===== src/rtl/a5_pkg.sv =====
// Shared definitions for the A5 ALU sequencer.
// Opcodes, instruction fields, FSM states and opcode classifiers.
package a5_pkg;

  localparam int DATA_W = 16;
  localparam int OP_W   = 8;
  localparam int IDX_W  = 2;
  localparam int NREGS  = 4;

  localparam logic [OP_W-1:0] OP_NOP    = 8'h00;
  localparam logic [OP_W-1:0] OP_ADD    = 8'h71;
  localparam logic [OP_W-1:0] OP_AND    = 8'h72;
  localparam logic [OP_W-1:0] OP_CLR    = 8'h73;
  localparam logic [OP_W-1:0] OP_CLB    = 8'h74;
  localparam logic [OP_W-1:0] OP_NOT    = 8'h75;
  localparam logic [OP_W-1:0] OP_INC    = 8'h76;
  localparam logic [OP_W-1:0] OP_DEC    = 8'h77;
  localparam logic [OP_W-1:0] OP_BIT_78 = 8'h78;
  localparam logic [OP_W-1:0] OP_BIT_79 = 8'h79;
  localparam logic [OP_W-1:0] OP_BIT_7A = 8'h7A;
  localparam logic [OP_W-1:0] OP_BIT_7B = 8'h7B;
  localparam logic [OP_W-1:0] OP_BIT_7C = 8'h7C;
  localparam logic [OP_W-1:0] OP_BIT_7D = 8'h7D;

  localparam int OPC_MSB = 15;
  localparam int OPC_LSB = 8;
  localparam int RD_MSB  = 7;
  localparam int RD_LSB  = 6;
  localparam int RA_MSB  = 5;
  localparam int RA_LSB  = 4;
  localparam int RB_MSB  = 3;
  localparam int RB_LSB  = 2;

  typedef enum logic [1:0] {
    ST_IDLE    = 2'd0,
    ST_ISSUE   = 2'd1,
    ST_CAPTURE = 2'd2
  } state_e;

  function automatic logic is_legal(
    input logic [OP_W-1:0] op
  );
    return (op >= OP_ADD) && (op <= OP_BIT_7D);
  endfunction

  // Arithmetic/logic class; bit ops keep flags.
  function automatic logic updates_flags(
    input logic [OP_W-1:0] op
  );
    return (op >= OP_ADD) && (op <= OP_DEC);
  endfunction

endpackage


===== src/rtl/a5_regfile.sv =====
// 4x16 register file: two combinational read ports, debug read port,
// one synchronous write port, synchronous active-high reset to zero.
module a5_regfile
  import a5_pkg::*;
(
  input  logic              clk,
  input  logic              rst,
  input  logic              we,
  input  logic [IDX_W-1:0]  waddr,
  input  logic [DATA_W-1:0] wdata,
  input  logic [IDX_W-1:0]  ra_addr,
  input  logic [IDX_W-1:0]  rb_addr,
  input  logic [IDX_W-1:0]  dbg_addr,
  output logic [DATA_W-1:0] ra_data,
  output logic [DATA_W-1:0] rb_data,
  output logic [DATA_W-1:0] dbg_data
);

  logic [DATA_W-1:0] mem_q [NREGS];
  logic [DATA_W-1:0] mem_d [NREGS];

  always_comb begin
    mem_d = mem_q;
    if (we) begin
      mem_d[waddr] = wdata;
    end
  end

  always_ff @(posedge clk) begin
    if (rst) begin
      mem_q <= '{default: '0};
    end else begin
      mem_q <= mem_d;
    end
  end

  assign ra_data  = mem_q[ra_addr];
  assign rb_data  = mem_q[rb_addr];
  assign dbg_data = mem_q[dbg_addr];

endmodule


===== src/rtl/a5_alu_sequencer.sv =====
// Issue/write-back controller for the A5 ALU: IDLE -> ISSUE -> CAPTURE.
// Ports: instr handshake, done/err/wb_data, flags, debug regfile port, ALU bus.
module a5_alu_sequencer
  import a5_pkg::*;
(
  input  logic              clk,
  input  logic              rst,
  input  logic              instr_valid,
  output logic              instr_ready,
  input  logic [15:0]       instr,
  output logic              done,
  output logic              err,
  output logic [DATA_W-1:0] wb_data,
  output logic              flag_c,
  output logic              flag_z,
  input  logic [IDX_W-1:0]  dbg_addr,
  output logic [DATA_W-1:0] dbg_data,
  input  logic              dbg_we,
  input  logic [DATA_W-1:0] dbg_wdata,
  output logic [DATA_W-1:0] alu_read_a,
  output logic [DATA_W-1:0] alu_read_b,
  output logic [OP_W-1:0]   alu_opcode2,
  input  logic [DATA_W-1:0] alu_result,
  input  logic              alu_carry,
  input  logic              alu_zero
);

  state_e      state_q, state_d;
  logic [15:0] instr_q, instr_d;
  logic        flag_c_q, flag_c_d;
  logic        flag_z_q, flag_z_d;

  logic              rf_we;
  logic [IDX_W-1:0]  rf_waddr;
  logic [DATA_W-1:0] rf_wdata;
  logic [DATA_W-1:0] ra_data;
  logic [DATA_W-1:0] rb_data;

  logic [OP_W-1:0]  op;
  logic [IDX_W-1:0] rd_idx;
  logic [IDX_W-1:0] ra_idx;
  logic [IDX_W-1:0] rb_idx;
  logic             legal;

  assign op     = instr_q[OPC_MSB:OPC_LSB];
  assign rd_idx = instr_q[RD_MSB:RD_LSB];
  assign ra_idx = instr_q[RA_MSB:RA_LSB];
  assign rb_idx = instr_q[RB_MSB:RB_LSB];
  assign legal  = is_legal(op);

  a5_regfile u_rf (
    .clk      (clk),
    .rst      (rst),
    .we       (rf_we),
    .waddr    (rf_waddr),
    .wdata    (rf_wdata),
    .ra_addr  (ra_idx),
    .rb_addr  (rb_idx),
    .dbg_addr (dbg_addr),
    .ra_data  (ra_data),
    .rb_data  (rb_data),
    .dbg_data (dbg_data)
  );

  always_comb begin
    state_d     = state_q;
    instr_d     = instr_q;
    flag_c_d    = flag_c_q;
    flag_z_d    = flag_z_q;
    instr_ready = 1'b0;
    done        = 1'b0;
    err         = 1'b0;
    wb_data     = '0;
    alu_read_a  = '0;
    alu_read_b  = '0;
    alu_opcode2 = OP_NOP;
    rf_we       = 1'b0;
    rf_waddr    = dbg_addr;
    rf_wdata    = dbg_wdata;
    unique case (state_q)
      ST_IDLE: begin
        instr_ready = 1'b1;
        // Debug preload shares the write port; no
        // write-back can happen in IDLE.
        rf_we = dbg_we;
        if (instr_valid) begin
          instr_d = instr;
          state_d = ST_ISSUE;
        end
      end
      ST_ISSUE: begin
        alu_read_a = ra_data;
        alu_read_b = rb_data;
        // NOP keeps the ALU holding its last outputs.
        alu_opcode2 = legal ? op : OP_NOP;
        state_d     = ST_CAPTURE;
      end
      ST_CAPTURE: begin
        done    = 1'b1;
        err     = ~legal;
        wb_data = alu_result;
        if (legal) begin
          rf_we    = 1'b1;
          rf_waddr = rd_idx;
          rf_wdata = alu_result;
          if (updates_flags(op)) begin
            flag_c_d = alu_carry;
            flag_z_d = alu_zero;
          end
        end
        state_d = ST_IDLE;
      end
      default: begin
        state_d = ST_IDLE;
      end
    endcase
  end

  always_ff @(posedge clk) begin
    if (rst) begin
      state_q  <= ST_IDLE;
      instr_q  <= '0;
      flag_c_q <= 1'b0;
      flag_z_q <= 1'b0;
    end else begin
      state_q  <= state_d;
      instr_q  <= instr_d;
      flag_c_q <= flag_c_d;
      flag_z_q <= flag_z_d;
    end
  end

  assign flag_c = flag_c_q;
  assign flag_z = flag_z_q;

endmodule


===== config.mk =====
export PLATFORM = ihp-sg13g2
export DESIGN_NAME = a5_alu_sequencer
export DESIGN_NICKNAME = d
export VERILOG_FILES = /design/src/rtl/a5_pkg.sv /design/src/rtl/a5_regfile.sv /design/src/rtl/a5_alu_sequencer.sv
export SDC_FILE = /design/constraint.sdc
export NUM_CORES = 1
export LEC_CHECK = 0
export ABC_AREA = 0
export BUFFER_PORTS_ARGS = -buffer_cell sg13g2_buf_2
export CORE_MARGIN = 20
export CORE_UTILIZATION = 45
export DETAILED_ROUTE_END_ITERATION = 6
export PLACE_DENSITY = 0.66
export SYNTH_ARGS = -nofsm -noshare
export SYNTH_HDL_FRONTEND = slang
export SYNTH_SLANG_ARGS = --single-unit

===== constraint.sdc =====
create_clock -name clk -period 2.45 [get_ports clk]
set_input_delay 0 -clock clk [delete_from_list [all_inputs] [get_ports clk]]
set_output_delay 0 -clock clk [all_outputs]
set_load 0.01 [all_outputs]

==> impl_metrics.py, run 1 <==
metrics = {
    "finish": {
        "drive_above_1_share": 0.199,
        "fillers": 1072,
        "area_growth_pct": 30.1,
        "nets": 836,
        "antenna_cells": 0,
    },
    "clock_network": {
        "path_clk_slew_ns": 0.03,
        "cts_tree": "done",
        "cts.sinks": 82,
        "cts_root_buffer": "buf_8",
        "cts_buffer_depth": 2,
        "htreeDepth": 4,
        "cts_made_buffers": 17,
        "clock_latency_ns": 0.30,
        "cts_setup_buffers": 0,
    },
    "synthesis": {
        "avgSynthCellArea_sq_um": 18.3,
        "ys_seq_elements": 82,
        "ys.flop_type": "dfrbpq_1",
        "yosysTopAreaCell": "dfrbpq_1",
        "synth_common_cells": "a21oi_1 (88), dfrbpq_1 (82), and2_1 (56), mux4_1 (48), inv_1 (37)",
        "netlist_area_sq_um": 9550,
        "synth_comb_area_leader": "multiplexers",
        "synth_compound_area_frac": 0.177,
        "synth-simple-area-share": 0.127,
        "yosysWarningCount": 1,
        "synth_xor_area_frac": 0,
        "syn_inst": 522,
        "yosysUniqueCellTypes": 29,
        "synthMuxAreaShare": 0.191,
        "synth_top_area_share": 0.420,
        "ys_top_cells_by_area": "dfrbpq_1 (42%), mux4_1 (19%), a21oi_1 (8.4%)",
        "yosysMostFrequentCell": "a21oi_1",
        "yosysSeqAreaShare": 0.420,
    },
    "placed_design": {
        "gp_congestion": 0.560,
        "place_hpwl_um": 17700,
        "io_buffer_count": 129,
        "dp_slack_ns": 0.819,
    },
    "hold_path": {
        "hold-path-endpoint": "u_rf.mem_q[24]",
        "whs_path_depth": 4,
        "hp-class": "in2reg",
        "min_from": "alu_result[8]",
    },
    "setup_path": {
        "cp_slowest_cell": "dlygate4sd3_1",
        "reg2reg_to": "u_rf.mem_q[28]",
        "r2r_cells": 8,
        "crit_path_frequent_cell": "buf_1",
        "crit_path_max_fanout": 8,
        "end_kind": "flop",
        "cpPeakStageDelay_ns": 0.42,
        "r2r_start": "instr_q[11]",
        "critPathRequiredTime_ns": 2.62,
        "start_kind": "flop",
        "reg2reg_slack_ns": 0.61,
        "crit_chain": "nor4_1, nor4_2, nand2_2, buf_1, buf_1, a21oi_2, dlygate4sd3_1, a21oi_1",
        "critPathArrivalTime_ns": 2.01,
        "crit_type": "reg2reg",
        "crit_buf_inv": 3,
        "path_delay_family": "buffers and inverters",
    },
    "die": {
        "n_tap_cell": 0,
        "die_area_sq_um": 34500,
        "die_h_um": 186,
        "core.rowCount": 37,
        "start_util": 0.470,
        "die_w_um": 186,
        "pin_count": 133,
        "core_area_sq_um": 20300,
    },
    "outcome": {
        "violations": "max-fanout violations",
        "outcome": "complete, but fails checks",
    },
    "timing": {
        "tns_ns": 0,
        "fin_skew_ns": 0.00291,
        "hold_viol_final": 0,
        "drv_fanout": 1,
        "drv_slew": 0,
        "max_slew_margin": 0.837,
        "tightest_slew_ns": 0.409,
        "fmax_ghz": 0.544,
        "timing.final.ws_setup_ns": 0.610,
        "setup_viol": 0,
        "final.period_utilization": 0.751,
        "rsz0062_at_grt": "no",
        "fin_crit_ns": 1.84,
    },
    "job": {
        "maxCapViolCount": 0,
    },
    "global_route": {
        "first_global_vias": 4735,
        "grt_pass1_wl_um": 34100,
        "antenna_found_initial": 0,
        "grt_usage": 0.0886,
        "grt_overflow": 0,
        "grt_max_degree": 17,
    },
    "routing": {
        "drc": 0,
        "drt-wirelength-per-cell_um": 28.5,
        "postRouteAntennaNets": 0,
        "wl_metal4_um": 489,
        "drt_iter0_markers": 282,
        "wirelength_metal2_um": 12900,
        "dr_wl_metal3_um": 9190,
        "drt-total-wl_um": 22600,
        "dr.pass1.iters": 4,
        "top_layer": "Metal5",
        "vias": 4592,
        "vias_per_cell": 5.80,
    },
    "power_and_ir_drop": {
        "vdd_drop_max_v": 0.0101,
        "pwr_density_cell_nw_per_um2": 305,
        "leakagePower_nw": 570,
    },
}
[flip-flops by register name, indices dropped and copies added, names as in the netlist]
| register | flops |
|---|---|
| u_rf.mem_q | 64 |
| instr_q | 14 |
| state_q | 2 |
| flag_c | 1 |
| flag_z | 1 |
[timing repair]
action                                  4_1_cts  5_1_grt
resized for setup                             0        0
hold buffers                                 29        0
endpoints found under the hold margin        52        0
endpoints found under the setup margin        0        0
[report_power, final]
part	switching, mW	total, mW	internal [mW]
Sequential	0.0459	1.94	1.89
Combinational	0.176	0.397	0.222
Clock	0.460	1.45	0.994
Total	0.682	3.79	3.11
[routing by layer]
metal	GRT usage	up-vias
Metal5	0	-
Metal4	0.000525	2
Metal3	0.129	107
Metal2	0.237	2073
Metal1	-	2410
[worst reg2reg max path: cells and delay by family, from the launching register on]
family	cells	stage delay, ns
compound gates	2	0.18
buf+inv	3	0.82
flops	1	0.23
simple gates	3	0.49
[area by class of cell]
cell class | instances | area, sq um | area share
Clock inverter | 14 | 76.2 | 0.00613
Inverter | 37 | 201 | 0.0162
Clock buffer | 17 | 749 | 0.0603
Timing Repair Buffer | 214 | 2050 | 0.165
Sequential cell | 82 | 4020 | 0.323
Tie cell | 83 | 602 | 0.0484
Multi-Input combinational cell | 345 | 4740 | 0.381
[per-stage QoR]
| stage | total power [mW] | instance area [sq um] | utilization | cells | hold slack [ns] |
|---|---|---|---|---|---|
| floorplan | 2.21 | 10100 | - | 603 | 0.0707 |
| detailed placement | 2.32 | 11100 | 0.547 | 732 | 0.177 |
| CTS | 3.80 | 12400 | 0.611 | 792 | 0.000849 |
| global route | 3.89 | 12400 | 0.611 | 792 | 0.0114 |
| finish | 3.79 | 12400 | 0.611 | 792 | 0.00881 |
| global placement | 2.31 | 11100 | 0.547 | 732 | 0.173 |
[placed cells by master (no fill, tap or decap), types with 2 or more instances in the layout]
cell type      Yosys  routed
inv_1             37      51
a21oi_2            8       8
nand2b_1           3       3
tiehi              1      82
o21ai_1           36      36
nand2_1           33      33
buf_2             13     129
nor2_1             3       3
nor4_1             6       6
a21o_1            34      34
nand3b_1           2       2
dfrbpq_1          82      82
or2_1              2       2
and2_1            56      56
a22oi_1            2       2
dlygate4sd3_1      0      29
buf_16             0      16
mux4_1            48      48
a21oi_1           88      88
and3_1            17      17
buf_1             28      56
[worst max-delay path by stage]
| stage | start | to | slack, ns | cells past startpoint |
|---|---|---|---|---|
| after floorplan | instr_q[11] | u_rf.mem_q[22] | 1.28 | 9 |
| final | instr_q[11] | u_rf.mem_q[28] | 0.61 | 8 |
| after detailed placement | instr_q[11] | u_rf.mem_q[54] | 0.82 | 7 |
| after CTS | instr_q[11] | u_rf.mem_q[28] | 0.59 | 8 |
| after global placement | instr_q[11] | u_rf.mem_q[22] | 0.87 | 7 |
| after global routing | instr_q[11] | u_rf.mem_q[28] | 0.48 | 8 |
[cells by family (layout without fill, tap and decap cells)]
| kind of cell | after synthesis | after routing |
|---|---|---|
| AOI/OAI and AO/OA | 168 | 168 |
| and+or+nand+nor | 129 | 129 |
| buffers and inverters | 93 | 282 |
| DFF | 82 | 82 |
| muxes | 48 | 48 |
| other | 2 | 83 |
No activity file was read; power rests on OpenSTA's default activity.
==> run 2: changes to the inputs <==
--- a/config.mk
+++ b/config.mk
@@ -10,7 +10,7 @@
 export CORE_MARGIN = 20
 export CORE_UTILIZATION = 45
 export DETAILED_ROUTE_END_ITERATION = 6
-export PLACE_DENSITY = 0.66
+export PLACE_DENSITY = 0.68
 export SYNTH_ARGS = -nofsm -noshare
 export SYNTH_HDL_FRONTEND = slang
 export SYNTH_SLANG_ARGS = --single-unit
==> constraint.sdc (replaced) <==
create_clock -name clk -period 1.6 [get_ports clk]
set_input_delay 0 -clock clk [delete_from_list [all_inputs] [get_ports clk]]
set_output_delay 0 -clock clk [all_outputs]
set_load 0.01 [all_outputs]
==> run 2 against run 1 <==
  * The flow still finishes with violations (max-fanout violations)
  * Largest cell class unchanged
  * Sequential share of layout area is 0.17 points lower
  * Via count is 1.5% higher
  * Sequential power is 53% higher
  * Non-clock buffer count is 3 higher
  * Critical endpoint is now alu_opcode2[2]
  * Flip-flop and latch count stayed put
  * Routed wire length is 0.16% lower
  * Die area stayed put
==> impl_metrics.py, run 2 (same netlist as run 1, synthesis figures left out) <==
metrics = {
    "clock_network": {
        "cts_root_buffer": "buf_8",
        "cts_setup_buffers": 0,
        "cts_made_buffers": 17,
        "cts_buffer_depth": 2,
        "cts.sinks": 82,
        "path_clk_slew_ns": 0.03,
        "cts_tree": "done",
        "htreeDepth": 4,
        "clock_latency_ns": 0.29,
    },
    "die": {
        "start_util": 0.470,
        "pin_count": 133,
        "n_tap_cell": 0,
        "die_w_um": 186,
        "die_area_sq_um": 34500,
        "die_h_um": 186,
        "core.rowCount": 37,
        "core_area_sq_um": 20300,
    },
    "timing": {
        "drv_fanout": 1,
        "final.period_utilization": 0.932,
        "setup_viol": 0,
        "max_slew_margin": 0.860,
        "fin_skew_ns": 0.00412,
        "timing.final.ws_setup_ns": 0.109,
        "drv_slew": 0,
        "fmax_ghz": 0.671,
        "fin_crit_ns": 1.49,
        "hold_viol_final": 0,
        "tightest_slew_ns": 0.352,
    },
    "routing": {
        "vias_per_cell": 5.87,
        "drc": 0,
        "top_layer": "Metal4",
        "postRouteAntennaNets": 0,
        "drt-total-wl_um": 22600,
        "vias": 4663,
        "wirelength_metal2_um": 12300,
        "drt-wirelength-per-cell_um": 28.4,
        "wl_metal4_um": 920,
        "drt_iter0_markers": 213,
        "dr_wl_metal3_um": 9310,
        "dr.pass1.iters": 4,
    },
    "setup_path": {
        "critPathArrivalTime_ns": 1.49,
        "cpPeakStageDelay_ns": 0.20,
        "crit_chain": "nand2_1, nor4_2, buf_4, buf_1, and2_2, and2_1, buf_2",
        "start_kind": "flop",
        "cp_slowest_cell": "nor4_2",
        "crit_type": "reg2out",
        "startpoint": "instr_q[14]",
        "crit_path_max_fanout": 8,
        "r2r_start": "instr_q[14]",
        "critPathRequiredTime_ns": 1.60,
        "end_kind": "primary output",
    },
    "global_route": {
        "grt_max_degree": 17,
        "grt_overflow": 0,
        "grt_pass1_wl_um": 34600,
        "first_global_vias": 4852,
        "antenna_found_initial": 0,
        "grt_usage": 0.0893,
    },
    "finish": {
        "final_cell_mix": "buf_2 (138), a21oi_1 (88), tiehi (82), dfrbpq_1 (81), and2_1 (55)",
        "seq_area_sq_um": 4020,
        "fillers": 1016,
        "antenna_cells": 0,
        "drive_above_1_share": 0.221,
        "largest_reg_flops": 64,
        "largestRegisters": "u_rf.mem_q (64), instr_q (14), state_q (2)",
        "nets": 839,
        "top_register": "u_rf.mem_q",
        "final_common_cell": "buf_2",
        "multiInputGateArea_sq_um": 4750,
        "area_growth_pct": 30.9,
    },
    "power_and_ir_drop": {
        "p_total_mw": 5.78,
        "pwr_density_cell_nw_per_um2": 462,
        "leakagePower_nw": 578,
        "vdd_drop_max_v": 0.0122,
    },
    "hold_path": {
        "min_from": "alu_result[13]",
        "hp-class": "in2reg",
    },
    "placed_design": {
        "gp_congestion": 0.570,
        "place_hpwl_um": 17800,
        "dp_slack_ns": 0.141,
        "io_buffer_count": 129,
    },
    "outcome": {
        "violations": "max-fanout violations",
        "outcome": "complete, but fails checks",
    },
    "job": {
        "maxCapViolCount": 0,
    },
}
-- run 2: cell types whose count changed in the layout (fill, tap and decap cells not counted), sizes merged --
cell,previous run,this run
buf,202,207
dlygate4sd3,29,27
-- run 2: critical path: cells and delay by family (launching register included) --
kind                   cells  cell delay, ns
buffers and inverters      3            0.40
DFF                        1            0.18
and+or+nand+nor            4            0.61
-- run 2: metrics by stage --
step | TNS [ns] | hold WS [ns] | util | area, sq um | cells
6_report | 0 | 0.00980 | 0.615 | 12500 | 795
5_1_grt | -0.000527 | 0.00329 | 0.615 | 12500 | 795
4_1_cts | 0 | 0.000583 | 0.614 | 12500 | 795
3_5_place_dp | 0 | 0.180 | 0.552 | 11200 | 737
3_3_place_gp | 0 | 0.173 | 0.552 | 11200 | 737
2_1_floorplan | 0 | 0.0707 | - | 10100 | 603
-- run 2: timing repair --
action,4_1_cts,5_1_grt
setup endpoints to repair,0,25
hold buffers,27,0
endpoints found under the hold margin,53,0
gates resized for setup,0,5
-- run 2: cell type report --
| class | instances | area share |
|---|---|---|
| clock buffers | 17 | 0.0599 |
| clock inverters | 14 | 0.00609 |
| inverters | 37 | 0.0162 |
| multi-input cells | 345 | 0.380 |
| flip-flops and latches | 82 | 0.321 |
| tie cells | 83 | 0.0482 |
| repair buffers | 217 | 0.168 |
-- run 2: final timing paths --
path                                        to  slack, ns  depth (start not counted)
worst max register to register  u_rf.mem_q[17]       0.18                          6
worst min register to register     instr_q[13]       0.30                          2
worst max-delay path            alu_opcode2[2]       0.11                          7
worst min-delay path            u_rf.mem_q[29]       0.01                          4
-- run 2: layer usage --
layer	up-vias	global-route usage
Metal1	2421	-
Metal4	0	0
Metal5	-	0
Metal3	137	0.129
Metal2	2105	0.240
-- run 2: where the power goes --
part / switching [mW] / total, mW / internal [mW]
sequential: 0.0693 / 2.97 / 2.90
combinational: 0.271 / 0.613 / 0.342
clock: 0.678 / 2.20 / 1.52
==> run 3: changes to the inputs <==
--- a/config.mk
+++ b/config.mk
@@ -8,9 +8,9 @@
 export ABC_AREA = 0
 export BUFFER_PORTS_ARGS = -buffer_cell sg13g2_buf_2
 export CORE_MARGIN = 20
-export CORE_UTILIZATION = 45
+export CORE_UTILIZATION = 50
 export DETAILED_ROUTE_END_ITERATION = 6
-export PLACE_DENSITY = 0.68
+export PLACE_DENSITY = 0.75
 export SYNTH_ARGS = -nofsm -noshare
 export SYNTH_HDL_FRONTEND = slang
 export SYNTH_SLANG_ARGS = --single-unit
==> run 3 against run 2 <==
  * The run still ends with max-fanout violations unresolved
  * Critical path type unchanged
  * Via count increased by 3.8%
  * Sequential power about the same
  * Register-to-register slack got worse by 0.02 ns
==> impl_metrics.py, run 3 (same netlist as run 1, synthesis figures left out) <==
metrics = {
    "finish": {
        "antenna_cells": 0,
        "post-route-util": 0.685,
        "largestRegisters": "u_rf.mem_q (64), instr_q (14), state_q (2)",
        "fin_cells": 819,
        "area_growth_pct": 30.6,
        "nets": 863,
        "top_register": "u_rf.mem_q",
        "drive_above_1_share": 0.205,
        "fillers": 860,
        "final_common_cell": "buf_2",
        "largest_reg_flops": 64,
        "final_cell_mix": "buf_2 (136), a21oi_1 (88), dfrbpq_1 (82), tiehi (82)",
    },
    "clock_network": {
        "cts_made_buffers": 17,
        "path_clk_slew_ns": 0.04,
        "cts.sinks": 82,
        "clock_latency_ns": 0.34,
        "cts_buffer_depth": 2,
        "cts_tree": "done",
        "htreeDepth": 4,
        "cts_root_buffer": "buf_4",
    },
    "timing": {
        "fmax_ghz": 0.678,
        "drv_fanout": 1,
        "tns_ns": 0,
        "max_slew_margin": 0.847,
        "tightest_slew_ns": 0.384,
        "hold_ws_ns": 0.0173,
        "hold_viol_final": 0,
        "fin_crit_ns": 1.48,
        "fin_skew_ns": 0.00325,
        "setup_viol": 0,
        "drv_slew": 0,
        "rsz0062_at_grt": "no",
        "timing.final.ws_setup_ns": 0.124,
        "final.period_utilization": 0.922,
    },
    "routing": {
        "vias_per_cell": 5.91,
        "drt-total-wl_um": 23300,
        "dr.pass1.iters": 4,
        "wl_metal4_um": 680,
        "vias": 4839,
        "dr_wl_metal3_um": 9470,
        "wirelength_metal2_um": 13200,
        "drt_iter0_markers": 220,
        "top_layer": "Metal5",
        "postRouteAntennaNets": 0,
        "drc": 0,
        "drt-wirelength-per-cell_um": 28.5,
    },
    "setup_path": {
        "crit_type": "reg2out",
        "critical_path_depth": 6,
        "cp_slowest_cell": "inv_1",
        "crit_buf_inv": 4,
        "crit_path_max_fanout": 8,
        "end_kind": "primary output",
        "reg2reg_slack_ns": 0.16,
        "crit_path_frequent_cell": "buf_1",
        "critPathRequiredTime_ns": 1.60,
        "critPathArrivalTime_ns": 1.48,
        "cpPeakStageDelay_ns": 0.22,
        "r2r_cells": 6,
        "path_delay_family": "buffers and inverters",
        "start_kind": "flop",
        "crit_chain": "nand2b_2, inv_1, buf_1, buf_1, and2_1, buf_2",
    },
    "global_route": {
        "grt_pass1_wl_um": 35800,
        "grt_usage": 0.100,
        "first_global_vias": 5012,
        "grt_overflow": 0,
        "antenna_found_initial": 0,
        "grt_max_degree": 17,
    },
    "die": {
        "core_area_sq_um": 18200,
        "die_w_um": 178,
        "die_h_um": 178,
        "core.rowCount": 35,
        "pin_count": 133,
        "die_area_sq_um": 31800,
        "n_tap_cell": 0,
        "start_util": 0.524,
    },
    "placed_design": {
        "gp_congestion": 0.582,
        "io_buffer_count": 129,
        "dp_cells": 741,
        "place_hpwl_um": 17700,
        "dp_slack_ns": 0.113,
    },
    "outcome": {
        "outcome": "complete, but fails checks",
        "violations": "max-fanout violations",
    },
    "power_and_ir_drop": {
        "leakagePower_nw": 443,
        "pwr_density_cell_nw_per_um2": 398,
        "vdd_drop_max_v": 0.00570,
    },
    "hold_path": {
        "whs_path_depth": 4,
        "hp-class": "in2reg",
    },
    "job": {
        "maxCapViolCount": 0,
    },
}
==> run 3: worst paths after layout <==
check / to / startpoint
min reg2reg: instr_q[13] / instr_q[13]
max reg2reg: u_rf.mem_q[47] / state_q[0]
min: u_rf.mem_q[22] / alu_result[6]
max: wb_data[10] / state_q[0]
==> run 3: power breakdown <==
part           total (mW)  internal (mW)  switching, mW
sequential           2.96           2.89         0.0632
clock                1.35          0.781          0.568
combinational       0.659          0.371          0.288
total                4.97           4.05          0.919
==> run 3: final cells by class <==
cell class / count / area (sq um) / share of cell area
Tie cell: 83 / 602 / 0.0483
Multi-Input combinational cell: 345 / 4750 / 0.380
Clock inverter: 14 / 76.2 / 0.00610
Sequential cell: 82 / 4020 / 0.322
Timing Repair Buffer: 241 / 2450 / 0.196
Inverter: 37 / 201 / 0.0161
Clock buffer: 17 / 392 / 0.0314
==> run 3: worst min-delay path: stages <==
cell and delay, ns:
buf_2 0.07, and3_1 0.07, a21oi_1 0.10, a21oi_1 0.08
==> run 3: metal layers <==
metal / track usage / up-vias
Metal4: 0.00287 / 2
Metal2: 0.273 / 2252
Metal1: - / 2467
Metal5: 0 / -
Metal3: 0.140 / 118
==> run 3: timing repair <==
| action | 4_1_cts | 5_1_grt |
|---|---|---|
| hold buffers | 47 | 0 |
| setup endpoints to repair | 0 | 22 |
| endpoints found under the hold margin | 79 | 0 |
| gates resized for setup | 0 | 3 |
| setup buffers | 0 | 0 |
==> run 3: metrics by stage <==
stage / cell area, sq um / total power, mW
after floorplan: 10100 / 3.38
after global placement: 11200 / 3.54
after detailed placement: 11200 / 3.56
after CTS: 12500 / 4.97
after global routing: 12500 / 5.13
final: 12500 / 4.97
